Note: the PDK is modified. The flow below ran on IHP SG13G2 with a modified .lib file, in which the cells' delays, pin capacitances and power were randomly rescaled. The results are therefore not those of the original IHP SG13G2. The other PDK files (.lef, .gds, wire RC) are unchanged.

## config.mk

```make
export PLATFORM = ihp-sg13g2
export DESIGN_NAME = mem_burst_master
export DESIGN_NICKNAME = d
export VERILOG_FILES = /design/src/rtl/mem_burst_master.sv
export SDC_FILE = /design/constraint.sdc
export NUM_CORES = 1
export LEC_CHECK = 0
export BUFFER_PORTS_ARGS = -buffer_cell sg13g2_buf_2
export CORE_UTILIZATION = 51
export DETAILED_ROUTE_END_ITERATION = 8
export LIB_FILES = /design/modified/sg13g2_stdcell_typ_1p20V_25C.lib
export PLACE_DENSITY = 0.87
export SLEW_MARGIN = 20
export SYNTH_ARGS = -nofsm -noshare
export SYNTH_HDL_FRONTEND = slang
export SYNTH_SLANG_ARGS = --single-unit
```

## constraint.sdc

```tcl
create_clock -name clk_i -period 1.7 [get_ports clk_i]
set_input_delay 0.34 -clock clk_i [delete_from_list [all_inputs] [get_ports clk_i]]
set_output_delay 0.34 -clock clk_i [all_outputs]
set_load 0.02 [all_outputs]
```

## src/rtl/mem_burst_master.sv

```systemverilog
// Burst initiator for a dual-port RAM with a registered 1-cycle read and a write on the clock edge.
// Accepts single or burst requests and streams one word per cycle in either direction.
module mem_burst_master #(
  parameter int unsigned DATA_WIDTH = 8,
  parameter int unsigned ADDR_WIDTH = 8,
  parameter int unsigned LEN_WIDTH  = 4
) (
  input  logic                  clk_i,
  input  logic                  rst_i,
  input  logic                  req_valid_i,
  output logic                  req_ready_o,
  input  logic                  req_write_i,
  input  logic [ADDR_WIDTH-1:0] req_addr_i,
  input  logic [LEN_WIDTH-1:0]  req_len_i,
  input  logic [DATA_WIDTH-1:0] wr_data_i,
  input  logic                  wr_valid_i,
  output logic                  wr_ready_o,
  output logic [DATA_WIDTH-1:0] rd_data_o,
  output logic                  rd_valid_o,
  input  logic                  rd_ready_i,
  output logic                  busy_o,
  output logic                  done_o,
  output logic                  mem_we_o,
  output logic [ADDR_WIDTH-1:0] mem_addr_write_o,
  output logic [DATA_WIDTH-1:0] mem_wdata_o,
  output logic [ADDR_WIDTH-1:0] mem_addr_read_o,
  input  logic [DATA_WIDTH-1:0] mem_data_out_i
);

  typedef enum logic [1:0] {StIdle, StRd, StWr} state_e;

  state_e                state_q, state_d;
  logic [ADDR_WIDTH-1:0] addr_q, addr_d;
  logic [LEN_WIDTH-1:0]  remaining_q, remaining_d;
  logic                  busy_q, busy_d;
  logic                  done_q, done_d;

  logic                  rd_fire;
  logic                  wr_fire;
  logic [ADDR_WIDTH-1:0] addr_inc;

  assign rd_fire  = (state_q == StRd) && rd_ready_i;
  assign wr_fire  = (state_q == StWr) && wr_valid_i;
  assign addr_inc = addr_q + ADDR_WIDTH'(1);

  always_comb begin
    state_d     = state_q;
    addr_d      = addr_q;
    remaining_d = remaining_q;
    busy_d      = busy_q;
    done_d      = 1'b0;
    case (state_q)
      StIdle: begin
        if (req_valid_i) begin
          addr_d      = req_addr_i;
          remaining_d = req_len_i;
          busy_d      = 1'b1;
          state_d     = req_write_i ? StWr : StRd;
        end
      end
      StRd, StWr: begin
        if (rd_fire || wr_fire) begin
          addr_d = addr_inc;
          if (remaining_q == '0) begin
            state_d = StIdle;
            busy_d  = 1'b0;
            done_d  = 1'b1;
          end else begin
            remaining_d = remaining_q - LEN_WIDTH'(1);
          end
        end
      end
      default: state_d = StIdle;
    endcase
  end

  always_ff @(posedge clk_i or posedge rst_i) begin
    if (rst_i) begin
      state_q     <= StIdle;
      addr_q      <= '0;
      remaining_q <= '0;
      busy_q      <= 1'b0;
      done_q      <= 1'b0;
    end else begin
      state_q     <= state_d;
      addr_q      <= addr_d;
      remaining_q <= remaining_d;
      busy_q      <= busy_d;
      done_q      <= done_d;
    end
  end

  // Read address runs one beat ahead on a fire so the registered RAM output tracks the current beat.
  always_comb begin
    mem_addr_read_o = addr_q;
    if (state_q == StIdle) begin
      mem_addr_read_o = req_addr_i;
    end else if (rd_fire) begin
      mem_addr_read_o = addr_inc;
    end
  end

  assign req_ready_o      = (state_q == StIdle);
  assign wr_ready_o       = (state_q == StWr);
  assign rd_valid_o       = (state_q == StRd);
  assign rd_data_o        = mem_data_out_i;
  assign busy_o           = busy_q;
  assign done_o           = done_q;
  assign mem_we_o         = wr_fire;
  assign mem_addr_write_o = addr_q;
  assign mem_wdata_o      = wr_data_i;

endmodule

```

## ihp-sg13g2_excerpts/config.mk

```make
# Excerpt of ihp-sg13g2/config.mk
# The design's config.mk overrides what is set with ?=.
export DONT_USE_CELLS += \
sg13g2_lgcp_1 \
sg13g2_sighold \
sg13g2_slgcp_1 \
sg13g2_dfrbp_2
export MIN_ROUTING_LAYER    ?= Metal2
export MAX_ROUTING_LAYER    ?= Metal5
```

## ihp-sg13g2_excerpts/tech.lef

```lef
# Excerpt of ihp-sg13g2/lef/sg13g2_tech.lef
LAYER Metal1
  TYPE ROUTING ;
  DIRECTION HORIZONTAL ;
  PITCH 0.42 ;
  WIDTH 0.16 ;
END Metal1
LAYER Metal2
  TYPE ROUTING ;
  DIRECTION VERTICAL ;
  PITCH 0.48 ;
  WIDTH 0.20 ;
END Metal2
LAYER Metal3
  TYPE ROUTING ;
  DIRECTION HORIZONTAL ;
  PITCH 0.42 ;
  WIDTH 0.20 ;
END Metal3
LAYER Metal4
  TYPE ROUTING ;
  DIRECTION VERTICAL ;
  PITCH 0.48 ;
  WIDTH 0.20 ;
END Metal4
LAYER Metal5
  TYPE ROUTING ;
  DIRECTION HORIZONTAL ;
  PITCH 0.42 ;
  WIDTH 0.20 ;
END Metal5
# Excerpt of ihp-sg13g2/lef/sg13g2_stdcell.lef
SITE CoreSite
  CLASS CORE ;
  SIZE 0.48 BY 3.78 ;
END CoreSite
```

## ihp-sg13g2_excerpts/setRC.tcl

```tcl
# Excerpt of ihp-sg13g2/setRC.tcl
# Resistance in kohm and capacitance in pF, per um of wire. Final timing uses extracted values instead.
set_layer_rc -layer Metal2 -resistance 2.53519E-03 -capacitance 1.69121E-04
set_layer_rc -layer Metal3 -resistance 1.54329E-03 -capacitance 1.82832E-04
set_layer_rc -layer Metal4 -resistance 6.31424E-04 -capacitance 1.66454E-04
set_layer_rc -layer Metal5 -resistance 6.84051E-04 -capacitance 8.57431E-05
set_wire_rc -signal -resistance 2.07259E-03 -capacitance 1.73072E-04
set_wire_rc -clock -resistance 2.48603E-03 -capacitance 1.44812E-04
```

## ihp-sg13g2_excerpts/modified/cells.lib

```liberty
/* Modified .lib (not the original IHP SG13G2 values) */
/* An excerpt, not the whole library; the values are the modified ones that the flow read. Cells:
   for some kinds of gate, the type with the most total area after synthesis of run 1. Some cells of
   the worst setup path after layout of run 1 are included. Delay tables are given for some arcs of
   that path, cut to the rows and columns near its slews and loads. Of an arc's conditions, only
   those that set its delay on the path are kept. The other tables are samples, cut to their first
   index points. Everything else is left out. */
/* /design/modified/sg13g2_stdcell_typ_1p20V_25C.lib (modified) */
library (sg13g2_stdcell_typ_1p20V_25C) {
  delay_model : table_lookup;
  capacitive_load_unit (1,pf);
  leakage_power_unit : "1pW";
  time_unit : "1ns";
  voltage_unit : "1V";
  nom_voltage : 1.2;
  power_lut_template (POWER_7x7ds1) {
    variable_1 : input_transition_time;
    variable_2 : total_output_net_capacitance;
  }
  lu_table_template (TIMING_DELAY_7x7ds1) {
    variable_1 : input_net_transition;
    variable_2 : total_output_net_capacitance;
  }
  power_lut_template (passive_POWER_7x1ds1) {
    variable_1 : input_transition_time;
  }
  cell (sg13g2_a22oi_1) {
    area : 10.8486;
    cell_leakage_power : 101.371;
    pin (Y) {
      direction : "output";
      function : "!((A1*A2)+(B1*B2))";
      timing () {
        related_pin : "B1";
        timing_sense : negative_unate;
        timing_type : combinational;
        when : "(A1 * !A2)";
        cell_fall (TIMING_DELAY_7x7ds1) {
          index_1 ("0.0186, 0.0966");
          index_2 ("0.001, 0.0234");
          values ( \
            "0.0451829, 0.152401", \
            "0.074835, 0.195241" \
          );
        }
      }
    }
    pin (A1) {
      direction : "input";
      capacitance : 0.00316568;
    }
    pin (A2) {
      direction : "input";
      capacitance : 0.0031576;
    }
    pin (B1) {
      direction : "input";
      capacitance : 0.00309863;
    }
    pin (B2) {
      direction : "input";
      capacitance : 0.0030757;
    }
  }
  cell (sg13g2_and2_1) {
    area : 9.072;
    cell_leakage_power : 129.353;
    pin (X) {
      direction : "output";
      function : "(A*B)";
    }
    pin (A) {
      direction : "input";
      capacitance : 0.00213575;
    }
    pin (B) {
      direction : "input";
      capacitance : 0.00213034;
    }
  }
  cell (sg13g2_and4_1) {
    area : 14.5152;
    pin (X) {
      direction : "output";
      function : "(A*B*C*D)";
      timing () {
        related_pin : "B";
        timing_sense : positive_unate;
        timing_type : combinational;
        cell_rise (TIMING_DELAY_7x7ds1) {
          index_1 ("0.0186, 0.0966, 0.174");
          index_2 ("0.001, 0.0234");
          values ( \
            "0.126307, 0.208689", \
            "0.155476, 0.23814", \
            "0.178754, 0.262865" \
          );
        }
      }
    }
    pin (A) {
      direction : "input";
      capacitance : 0.00199061;
    }
    pin (B) {
      direction : "input";
      capacitance : 0.00209646;
    }
    pin (C) {
      direction : "input";
      capacitance : 0.0020926;
    }
    pin (D) {
      direction : "input";
      capacitance : 0.00209929;
    }
  }
  cell (sg13g2_buf_1) {
    area : 7.2576;
    cell_leakage_power : 147.825;
    pin (X) {
      direction : "output";
      function : "A";
      timing () {
        related_pin : "A";
        timing_sense : positive_unate;
        timing_type : combinational;
        cell_rise (TIMING_DELAY_7x7ds1) {
          index_1 ("0.0186, 0.0966, 0.174");
          index_2 ("0.0234, 0.039, 0.0648");
          values ( \
            "0.0830268, 0.114402, 0.16619", \
            "0.107444, 0.13887, 0.190577", \
            "0.122961, 0.154327, 0.206121" \
          );
        }
      }
      internal_power () {
        related_pin : "A";
        rise_power (POWER_7x7ds1) {
          index_1 ("0.0186, 0.0966, 0.174");
          index_2 ("0.001, 0.0234, 0.039");
          values ( \
            "0.00605729, 0.00649189, 0.00648072", \
            "0.00576963, 0.00612586, 0.00620726", \
            "0.0058099, 0.00607122, 0.00608036" \
          );
        }
      }
    }
    pin (A) {
      direction : "input";
      capacitance : 0.00160701;
    }
  }
  cell (sg13g2_dfrbpq_1) {
    area : 48.9888;
    cell_leakage_power : 418.623;
    pin (Q) {
      direction : "output";
      function : "IQ";
      timing () {
        related_pin : "CLK";
        timing_sense : non_unate;
        timing_type : rising_edge;
        cell_rise (TIMING_DELAY_7x7ds1) {
          index_1 ("0.0186, 0.0966, 0.174");
          index_2 ("0.0234, 0.039, 0.0648");
          values ( \
            "0.150658, 0.180113, 0.228985", \
            "0.176597, 0.206131, 0.254759", \
            "0.19397, 0.223496, 0.272117" \
          );
        }
      }
    }
    pin (CLK) {
      direction : "input";
      capacitance : 0.00202187;
      internal_power () {
        rise_power (passive_POWER_7x1ds1) {
          index_1 ("0.0186, 0.0966, 0.174");
          values ( \
            "0.00894791, 0.00863501, 0.00865639" \
          );
        }
      }
    }
    pin (D) {
      direction : "input";
      capacitance : 0.00103632;
    }
    pin (RESET_B) {
      direction : "input";
      capacitance : 0.00371326;
    }
    ff (IQ,IQN) {
      clear : "RESET_B'";
      clocked_on : "CLK";
      next_state : "D";
    }
  }
  cell (sg13g2_inv_1) {
    area : 5.4432;
    cell_leakage_power : 60.4831;
    pin (Y) {
      direction : "output";
      function : "!(A)";
      timing () {
        related_pin : "A";
        timing_sense : negative_unate;
        timing_type : combinational;
        cell_rise (TIMING_DELAY_7x7ds1) {
          index_1 ("0.0186, 0.0966, 0.174");
          index_2 ("0.001, 0.0234, 0.039");
          values ( \
            "0.013984, 0.0577299, 0.0871332", \
            "0.0270867, 0.0866177, 0.117193", \
            "0.0336323, 0.1095, 0.143641" \
          );
        }
      }
    }
    pin (A) {
      direction : "input";
      capacitance : 0.00194987;
    }
  }
  cell (sg13g2_mux2_1) {
    area : 18.144;
    cell_leakage_power : 357.192;
    pin (X) {
      direction : "output";
      function : "(!S*A0)+(S*A1)";
      timing () {
        related_pin : "A0";
        timing_sense : positive_unate;
        timing_type : combinational;
        cell_rise (TIMING_DELAY_7x7ds1) {
          index_1 ("0.0186, 0.0966");
          index_2 ("0.001, 0.0234");
          values ( \
            "0.049768, 0.0942547", \
            "0.0721395, 0.116836" \
          );
        }
      }
    }
    pin (A0) {
      direction : "input";
      capacitance : 0.00275274;
    }
    pin (A1) {
      direction : "input";
      capacitance : 0.00285576;
    }
    pin (S) {
      direction : "input";
      capacitance : 0.00499981;
    }
  }
  cell (sg13g2_nand2_1) {
    area : 7.2576;
    cell_leakage_power : 86.1203;
    pin (Y) {
      direction : "output";
      function : "!(A*B)";
    }
    pin (A) {
      direction : "input";
      capacitance : 0.0023376;
    }
    pin (B) {
      direction : "input";
      capacitance : 0.00241228;
    }
  }
  cell (sg13g2_nand4_1) {
    area : 10.8864;
    pin (Y) {
      direction : "output";
      function : "!(A*B*C*D)";
      timing () {
        related_pin : "D";
        timing_sense : negative_unate;
        timing_type : combinational;
        cell_fall (TIMING_DELAY_7x7ds1) {
          index_1 ("0.0186, 0.0966, 0.174");
          index_2 ("0.001, 0.0234, 0.039");
          values ( \
            "0.066365, 0.208712, 0.306751", \
            "0.0870352, 0.231988, 0.330316", \
            "0.1012, 0.250749, 0.349507" \
          );
        }
      }
    }
    pin (A) {
      direction : "input";
      capacitance : 0.00232553;
    }
    pin (B) {
      direction : "input";
      capacitance : 0.00243838;
    }
    pin (C) {
      direction : "input";
      capacitance : 0.00245355;
    }
    pin (D) {
      direction : "input";
      capacitance : 0.00242947;
    }
  }
  cell (sg13g2_nor2_1) {
    area : 7.2576;
    cell_leakage_power : 85.4112;
    pin (Y) {
      direction : "output";
      function : "!(A+B)";
      timing () {
        related_pin : "A";
        timing_sense : negative_unate;
        timing_type : combinational;
        cell_rise (TIMING_DELAY_7x7ds1) {
          index_1 ("0.0186, 0.0966");
          index_2 ("0.001, 0.0234");
          values ( \
            "0.0289441, 0.119313", \
            "0.0452713, 0.140788" \
          );
        }
      }
    }
    pin (A) {
      direction : "input";
      capacitance : 0.00237173;
    }
    pin (B) {
      direction : "input";
      capacitance : 0.00227687;
    }
  }
  cell (sg13g2_o21ai_1) {
    area : 9.072;
    cell_leakage_power : 111.443;
    pin (Y) {
      direction : "output";
      function : "!((A1+A2)*B1)";
      timing () {
        related_pin : "A2";
        timing_sense : negative_unate;
        timing_type : combinational;
        cell_rise (TIMING_DELAY_7x7ds1) {
          index_1 ("0.0186, 0.0966, 0.174");
          index_2 ("0.001, 0.0234");
          values ( \
            "0.0450325, 0.1666", \
            "0.067681, 0.194034", \
            "0.0835773, 0.220832" \
          );
        }
      }
      internal_power () {
        related_pin : "B1";
        rise_power (POWER_7x7ds1) {
          index_1 ("0.0186, 0.0966, 0.174");
          index_2 ("0.001, 0.0234");
          values ( \
            "0.00113925, 0.00148473", \
            "0.00103608, 0.00132595", \
            "0.00113583, 0.00122864" \
          );
        }
      }
    }
    pin (A1) {
      direction : "input";
      capacitance : 0.0032704;
    }
    pin (A2) {
      direction : "input";
      capacitance : 0.00324038;
    }
    pin (B1) {
      direction : "input";
      capacitance : 0.00311334;
    }
  }
  cell (sg13g2_or2_1) {
    area : 9.072;
    cell_leakage_power : 172.343;
    pin (X) {
      direction : "output";
      function : "(A+B)";
      timing () {
        related_pin : "A";
        timing_sense : positive_unate;
        timing_type : combinational;
        cell_rise (TIMING_DELAY_7x7ds1) {
          index_1 ("0.0186, 0.0966");
          index_2 ("0.001, 0.0234");
          values ( \
            "0.0411477, 0.0893089", \
            "0.0682772, 0.11682" \
          );
        }
      }
    }
    pin (A) {
      direction : "input";
      capacitance : 0.00239469;
    }
    pin (B) {
      direction : "input";
      capacitance : 0.00222821;
    }
  }
  cell (sg13g2_xnor2_1) {
    area : 14.5152;
    cell_leakage_power : 165.552;
    pin (Y) {
      direction : "output";
      function : "!(A^B)";
      timing () {
        related_pin : "A";
        timing_sense : non_unate;
        timing_type : combinational;
        cell_rise (TIMING_DELAY_7x7ds1) {
          index_1 ("0.0186, 0.0966");
          index_2 ("0.001, 0.0234");
          values ( \
            "0.0402531, 0.137947", \
            "0.060634, 0.161751" \
          );
        }
      }
    }
    pin (A) {
      direction : "input";
      capacitance : 0.00466609;
    }
    pin (B) {
      direction : "input";
      capacitance : 0.0042233;
    }
  }
}
```

Results with the modified .lib:
## The excerpt's cells in the synthesized netlist of run 1

Instances and area:

| library cell | count | area (um^2) |
|---|---|---|
| dfrbpq_1 | 16 | 783.8 |
| o21ai_1 | 26 | 235.9 |
| buf_1 | 21 | 152.4 |
| a22oi_1 | 12 | 130.2 |
| nor2_1 | 14 | 101.6 |
| inv_1 | 14 | 76.2 |
| nand2_1 | 10 | 72.6 |
| and2_1 | 5 | 45.4 |
| or2_1 | 5 | 45.4 |
| mux2_1 | 2 | 36.3 |
| nand4_1 | 3 | 32.7 |
| and4_1 | 1 | 14.5 |
| xnor2_1 | 1 | 14.5 |
| types not in the excerpt (13) | 45 | 500.8 |
| all cells | 175 | 2242.1 |

## Cell delays on the worst setup path of the routed design of run 1

Loads are pin plus wire capacitance. Wire resistance can move a delay away from a plain table lookup.

- Path type: reg-to-output
- Clock arrival at the launching flip-flop: 0.1161 ns

Arc by arc:

| library cell | pins | edges | input wire delay (ns) | slew at the input (ns) | load (pF) | cell delay (ns) | output arrival (ns) |
|---|---|---|---|---|---|---|---|
| dfrbpq_1 | CLK -> Q | rise -> rise | 0.0000 | 0.0276 | 0.0293 | 0.1645 | 0.2806 |
| and4_1 | B -> X | rise -> rise | 0.0006 | 0.0847 | 0.0111 | 0.1882 | 0.4694 |
| buf_1 | A -> X | rise -> rise | 0.0001 | 0.0674 | 0.0301 | 0.1115 | 0.5810 |
| nand4_1 | D -> Y | rise -> fall | 0.0005 | 0.0925 | 0.0146 | 0.1736 | 0.7550 |
| o21ai_1 | A2 -> Y | fall -> rise | 0.0001 | 0.1526 | 0.0061 | 0.1099 | 0.8650 |
| a22oi_1 | B1 -> Y | rise -> fall | 0.0001 | 0.0859 | 0.0024 | 0.0784 | 0.9435 |
| buf_2 | A -> X | fall -> fall | 0.0000 | 0.0714 | 0.0219 | 0.0820 | 1.0255 |

- Arrival: 1.0257 ns
- Data required time: 1.3600 ns
- Path slack: 0.3343 ns

Results with the modified .lib:
==> results of run 1 <==
## cells by family (layout without fill, tap and decap cells)
| group | count (synthesis) | after routing | synth area share (%) |
|---|---|---|---|
| muxes | 2 | 2 | 1.618 |
| buffers and inverters | 40 | 72 | 13.84 |
| and+or+nand+nor | 58 | 58 | 22.66 |
| xor gates and xnor gates | 2 | 2 | 1.295 |
| AOI/OAI and AO/OA | 57 | 57 | 25.63 |
| DFF | 16 | 16 | 34.96 |
## area by class of cell
class | instances | area, µm²
fill | 251 | 1716
timing repair buffer | 53 | 455.4
inverter | 14 | 76.20
multi-input combinational | 119 | 1149
sequential | 16 | 783.8
clock buffer | 5 | 45.36
## power groups by stage
stage	registers (mW)	clock network, mW	logic, mW
global placement	0.702	0	1.17
global route	0.732	0.151	1.34
CTS	0.711	0.135	1.21
floorplan	0.737	0	0.827
finish	0.714	0.136	1.22
detailed placement	0.714	0	1.21
## flip-flops by register name, summed over array words and instances (netlist names)
signal and flops:
mem_addr_write_o 8, remaining_q 4, state_q 2, busy_o 1, done_o 1
## worst max-delay path: cells and delay by family (launching register included)
family,cells,cell delay [ns]
AOI/OAI and AO/OA,2,0.19
DFF,1,0.16
and+or+nand+nor,2,0.36
buffers and inverters,2,0.19
## worst paths after layout
kind / end
setup / recovery: mem_addr_read_o[5]
hold / removal: busy_o
setup reg to reg: remaining_q[0]
hold reg to reg: busy_o
max in group asynchronous: mem_addr_write_o[1]
min in group asynchronous: mem_addr_write_o[6]
## cells in the mapped netlist (3+ instances only)
cell	instances	area [µm²]
nand3_1	8	72.58
nand4_1	3	32.66
inv_1	14	76.20
a21o_1	4	50.80
nor3_1	3	27.22
nand2_1	10	72.58
dfrbpq_1	16	783.8
a22oi_1	12	130.2
or2_1	5	45.36
nor2_1	14	101.6
and2_1	5	45.36
o21ai_1	26	235.9
a221oi_1	4	58.06
buf_4	4	58.06
a21oi_1	11	99.79
buf_1	21	152.4
## metal layers
| metal | track usage [%] | up-vias |
|---|---|---|
| Metal5 | 0 | - |
| Metal4 | 0.04726 | 0 |
| Metal3 | 11.51 | 53 |
| Metal2 | 20.51 | 612 |
| Metal1 | - | 675 |
==> reports/qor.yml, run 1 <==
p_per_area_mw_per_mm2: 825.5
r2r_cells: 6
cp_max_fo: 8
ios: 72
intPower_mw: 1.143
fp.dieW_um: 101.3
routed_via_density: 6.473
worst_slack_ns: 0.3343
cp.arrival_ns: 1.03
cts_tree: "done"
finalCritPeriodShare_pct: 80.34
n_tap_cell: 0
grt_use_total_pct: 7.703
antenna_left: 0
fin_setup_tns_ns: 0
path_class: "reg -> out"
total_leakage_power_nw: 129.2
clock_latency_ns: 0.13
ctsResizeCount: 0
run_status: "complete, no violations"
power.switching_mw: 0.9286
antenna_found_initial: 0
ir_drop_mv: 5.693
cts_hold_buffers: 0
fmax_ghz: 0.7322
final_layout_size_suffix_gt1_share_pct: 21.26
clock_sinks: 16
clkPwrFrac_pct: 6.6
critPathMaxStageDelay_ns: 0.19
syn-num-nets: 209
metal3WireLength_um: 2437
syn_area_mm2: 0.002243
place_hpwl_um: 4503
maxSlewHeadroom_pct: 90.67
fin_util_pct: 59.38
crit_chain: "and4_1 -> buf_1 -> nand4_1 -> o21ai_1 -> a22oi_1 -> buf_2"
cp-startpoint: "mem_addr_write_o[1]"
grt_pass1_vias: 1335
post-cts-setup-buffers: 0
timing.hold.ws_ns: 0.1987
placed_cell_area_mm2: 0.002464
hp-class: "reg -> reg"
grt_pass1_wl_um: 8740
wl_metal4_um: 224
pre_cts_ws_ns: 0.4618
dr.max_layer_used: "Metal4"
die-area_mm2: 0.01026
fin_cells: 207
die_h_um: 101.3
cp-end-kind: "output pin"
ys_seq_area_share_pct: 34.96
drt_pass1_iterations: 4
syn_inst: 175
p_sw_share_pct: 44.83
clk_pin_slew_ns: 0.03
setup_violations: 0
synth_seq_cells: 16
layout_common_cells: "buf_2, o21ai_1, dfrbpq_1"
overflow: 0
wire_per_inst_um: 26.91
ys_warn_count: 1
fin_crit_ns: 1.366
rows: 17
drtIter0Drc: 159
cts_max_level: 2
max_cap_violations: 0
fin_area_mm2: 0.002509
power_mw: 2.072
hold_viol_final: 0
wl_metal2_um: 2909
cp-start-kind: "register"
start_util_pct: 53.07
io_buffers: 39
min_path_cells: 2
cts_root_buffer: "buf_2"
grt_start_max_net_pins: 9
drc: 0
fin_skew_ns: 0.01117
worst_slew_pin_slew_ns: 0.2339
drv_fanout: 0
drv_slew: 0
gp_routability_congestion: 0.5318
pwr-share-comb_pct: 59.0
diodes: 0
vias: 1340
dp_cells: 202
final_common_cell: "buf_2"
seqPwrFrac_pct: 34.5
numCtsBuffers: 5
synthDistinctLibCells: 26
rsz0062_at_grt: "no"
cts_max_path_buffers: 2
wirelength_um: 5571
avgSynthCellArea_um2: 12.81
nNetsFinal: 243
crit_required_ns: 1.36
core_mm2: 0.004226
rrSetupSlack_ns: 0.69
cp_slowest_cell: "and4_1"
syn_to_final_growth_pct: 11.89
hp-start: "busy_o"
r2r-start: "state_q[0]"
yosys_most_used_dff: "dfrbpq_1"
No activity file was read; power rests on OpenSTA's default activity.
==> inputs of run 2 (changes only) <==
Settings changed: CORE_UTILIZATION 51 to 48, PLACE_DENSITY 0.87 to 0.82.
Clock period 1.7 ns to 1.4 ns, I/O delays scaled along.
Results with the modified .lib:
==> reports/qor.yml, run 2 (synthesized netlist as in run 1, its figures left out) <==
cts_tree: "done"
antenna_left: 0
largest_register_ff_count: 8
core_mm2: 0.004349
routed_via_density: 6.683
rsz0062_at_grt: "no"
crit_required_ns: 1.12
cp-end-kind: "output pin"
cp.arrival_ns: 0.95
clk_pin_slew_ns: 0.03
crit_family: "simple AND/OR/NAND/NOR gates"
cts_max_path_buffers: 2
worst_slew_pin_slew_ns: 0.2675
fin_cells: 208
placed_cell_area_mm2: 0.002471
power_mw: 2.507
path_class: "reg -> out"
finalCritPeriodShare_pct: 88.03
drc: 0
cts_root_buffer: "buf_2"
wirelength_um: 5241
n_tap_cell: 0
drv_fanout: 0
critPathBufInv: 2
cp_slowest_cell: "and4_1"
die_h_um: 103.4
cts_max_level: 2
critPathMaxStageDelay_ns: 0.19
grt_pass1_wl_um: 8560
multi_input_area_mm2: 0.001149
fmax_ghz: 0.8114
post-cts-setup-buffers: 0
fin_setup_tns_ns: 0
run_status: "complete, no violations"
final_common_cell: "buf_2"
hold_viol_final: 0
syn_to_final_growth_pct: 12.22
fin_crit_ns: 1.232
layout_common_cells: "buf_2, o21ai_1, dfrbpq_1, buf_1"
nNetsFinal: 244
vias: 1390
ios: 72
drt_pass1_iterations: 4
cts_hold_buffers: 0
crit_chain: "and4_1 -> buf_1 -> and3_1 -> nor2_1 -> o21ai_1 -> buf_2"
numCtsBuffers: 5
max_cap_violations: 0
gp_routability_congestion: 0.4933
fin_skew_ns: 0.003177
wire_per_inst_um: 25.20
drtIter0Drc: 134
ctsResizeCount: 0
p_per_area_mw_per_mm2: 996.0
rows: 17
setup_violations: 0
fp.dieW_um: 103.4
clock_latency_ns: 0.12
grt_use_total_pct: 7.175
seqCellArea_um2: 783.8
antenna_found_initial: 0
diodes: 0
total_leakage_power_nw: 135.6
dp_cells: 203
fin_area_mm2: 0.002517
fillers: 267
clock_sinks: 16
final_layout_size_suffix_gt1_share_pct: 21.15
die-area_mm2: 0.01068
overflow: 0
cp-start-kind: "register"
place_hpwl_um: 4142
timing.hold.ws_ns: 0.1960
grt_start_max_net_pins: 9
grt_pass1_vias: 1377
hp-class: "reg -> reg"
ir_drop_mv: 10.28
maxSlewHeadroom_pct: 89.33
drv_slew: 0
start_util_pct: 51.56
cp_max_fo: 8
io_buffers: 39
-- run 2: changes by cell type in the layout (fill, tap and decap cells not counted) --
cell / delta
buf_1: +1
-- run 2: routing by layer --
| layer | share of wire [%] | wire length, µm | up-vias | global-route usage [%] |
|---|---|---|---|---|
| Metal2 | 50 | 2614 | 636 | 18.61 |
| Metal4 | 7.5 | 392 | 0 | 0.8230 |
| Metal1 | - | - | 681 | - |
| Metal5 | 0 | 0 | - | 0 |
| Metal3 | 43 | 2234 | 73 | 10.46 |
-- run 2: tightest hold or removal path, stage by stage, from the launching register on --
cell and delay, ns:
dfrbpq_1 0.12, o21ai_1 0.03, nand2_1 0.03
-- run 2: area by class of cell --
type / count / share of cell area, %
clock buffers: 5 / 1.802
inverters: 14 / 3.028
multi-input cells: 119 / 45.64
flip-flops and latches: 16 / 31.15
repair buffers: 54 / 18.39
-- run 2: path summary, 6_finish.rpt --
path	slack [ns]	to	from	cells after the start
max	0.17	mem_addr_read_o[7]	mem_addr_write_o[1]	6
min	0.20	busy_o	busy_o	2
max reg2reg	0.39	mem_addr_write_o[6]	mem_addr_write_o[1]	5
min reg2reg	0.20	busy_o	busy_o	2
max in group asynchronous	0.91	done_o	rst_i	3
min in group asynchronous	0.32	busy_o	rst_i	2
-- run 2: where the power goes --
group / internal, mW / switching [mW] / total, mW
Sequential: 0.735 / 0.127 / 0.863
Combinational: 0.582 / 0.903 / 1.49
Clock: 0.0748 / 0.0837 / 0.159
Total: 1.39 / 1.11 / 2.51
-- run 2: per-stage QoR --
stage          utilization (%)  setup slack [ns]
2_1_floorplan                -            0.2938
3_3_place_gp             56.82            0.3172
3_5_place_dp             56.82            0.2558
4_1_cts                  57.86            0.1777
5_1_grt                  57.86            0.1045
6_report                 57.86            0.1675
==> inputs of run 3 (changes only) <==
Settings changed: CORE_UTILIZATION 48 to 51, PLACE_DENSITY 0.82 to 0.87, REMOVE_ABC_BUFFERS from default to 1.
Clock period 1.4 ns to 1.5 ns, I/O delays scaled along.
Results with the modified .lib:
==> reports/qor.yml, run 3 (synthesized netlist as in run 1, its figures left out) <==
n_tap_cell: 0
p_per_area_mw_per_mm2: 934.1
cp_max_fo: 8
cts_root_buffer: "buf_2"
timing.rr.end: "remaining_q[3]"
ctsResizeCount: 0
cts_max_level: 2
critPathMaxStageDelay_ns: 0.24
drtIter0Drc: 137
antenna_left: 0
die-area_mm2: 0.01026
syn_to_final_growth_pct: 11.89
place_hpwl_um: 4384
rsz0062_at_grt: "no"
critPathCapture: "mem_addr_read_o[5]"
crit_chain: "and4_1 -> nand3_1 -> a21o_1 -> a22oi_1 -> buf_2"
nNetsFinal: 243
cp.arrival_ns: 0.97
rrSetupSlack_ns: 0.45
fillers: 245
worst_slack_ns: 0.2333
fin_skew_ns: 0.005414
ir_drop_mv: 12.53
path_class: "reg -> out"
layout_common_cells: "buf_2, o21ai_1, dfrbpq_1"
clk_pin_slew_ns: 0.03
grt_pass1_wl_um: 8668
fp.dieW_um: 101.3
cp-start-kind: "register"
wirelength_um: 5449
wire_per_inst_um: 26.32
cp-end-kind: "output pin"
drc: 0
worst_slew_pin_slew_ns: 0.2637
r2r_cells: 6
final_layout_size_suffix_gt1_share_pct: 21.26
grt_start_max_net_pins: 9
drt_pass1_iterations: 4
maxSlewHeadroom_pct: 89.48
core_mm2: 0.004226
routed_via_density: 6.696
vias: 1386
cp-startpoint: "mem_addr_write_o[1]"
overflow: 0
largest_register_ff_count: 8
run_status: "complete, no violations"
r2r-start: "state_q[1]"
setup_violations: 0
clock_sinks: 16
total_leakage_power_nw: 129.6
ios: 72
drv_slew: 0
diodes: 0
grt_pass1_vias: 1333
start_util_pct: 53.07
max_cap_violations: 0
cts_max_path_buffers: 2
hold_viol_final: 0
grt_use_total_pct: 7.573
final_common_cell: "buf_2"
hp-class: "reg -> reg"
fin_setup_tns_ns: 0
numCtsBuffers: 5
crit_required_ns: 1.20
cts_tree: "done"
cp_slowest_cell: "and4_1"
cts_hold_buffers: 0
fmax_ghz: 0.7894
drv_fanout: 0
rows: 17
pre_cts_ws_ns: 0.3336
gp_routability_congestion: 0.5323
antenna_found_initial: 0
finalCritPeriodShare_pct: 84.45
die_h_um: 101.3
clock_latency_ns: 0.12
fin_crit_ns: 1.267
io_buffers: 39
post-cts-setup-buffers: 0
-- run 3: cell types whose count changed in the layout (fill, tap and decap cells not counted) --
cell | previous run | this run
buf_1 | 15 | 14
-- run 3: final cells by class --
| cell class | count | area, µm² | share of cell area (%) |
|---|---|---|---|
| inverters | 14 | 76.20 | 3.037 |
| multi-input cells | 119 | 1149 | 45.77 |
| clock buffers | 5 | 45.36 | 1.808 |
| flip-flops and latches | 16 | 783.8 | 31.24 |
| repair buffers | 53 | 455.4 | 18.15 |
-- run 3: critical path, delay by kind of cell, from the launching register on --
family	cells	cell delay, ns
AO/OA/AOI/OAI	2	0.24
flip-flops	1	0.16
AND/OR/NAND/NOR	2	0.35
buffers and inverters	1	0.08
-- run 3: where the power goes --
group,switching (mW),total (mW),internal [mW]
Sequential,0.136,0.822,0.687
Combinational,0.834,1.37,0.539
Clock,0.0784,0.148,0.0697
Total,1.05,2.34,1.30
-- run 3: worst min path at each step --
stage,depth (start not counted),slack [ns],start,to
after detailed placement,2,0.19,busy_o,busy_o
after CTS,2,0.20,busy_o,busy_o
final,2,0.20,busy_o,busy_o
after floorplan,2,0.19,remaining_q[2],remaining_q[2]
after global placement,2,0.20,remaining_q[2],remaining_q[2]
after global routing,2,0.22,busy_o,busy_o
-- run 3: through the flow --
stage | std cells | power (mW) | hold slack (ns) | cell area, µm² | util [%]
global placement | 202 | 2.127 | 0.1957 | 2464 | 58.31
global route | 207 | 2.537 | 0.2165 | 2509 | 59.38
CTS | 207 | 2.349 | 0.2049 | 2509 | 59.38
detailed placement | 202 | 2.189 | 0.1905 | 2464 | 58.31
floorplan | 149 | 1.647 | 0.1865 | 2009 | -
finish | 207 | 2.344 | 0.1994 | 2509 | 59.38
-- run 3: metal layers --
layer   global-route usage (%)  routed length, µm  vias up  part of all wire (%)
Metal5                       0                  0        -                     0
Metal4                       0                323        0                   5.9
Metal3                   11.72               2448       62                    45
Metal2                   19.66               2676      649                    49
Metal1                       -                  -      675                     -
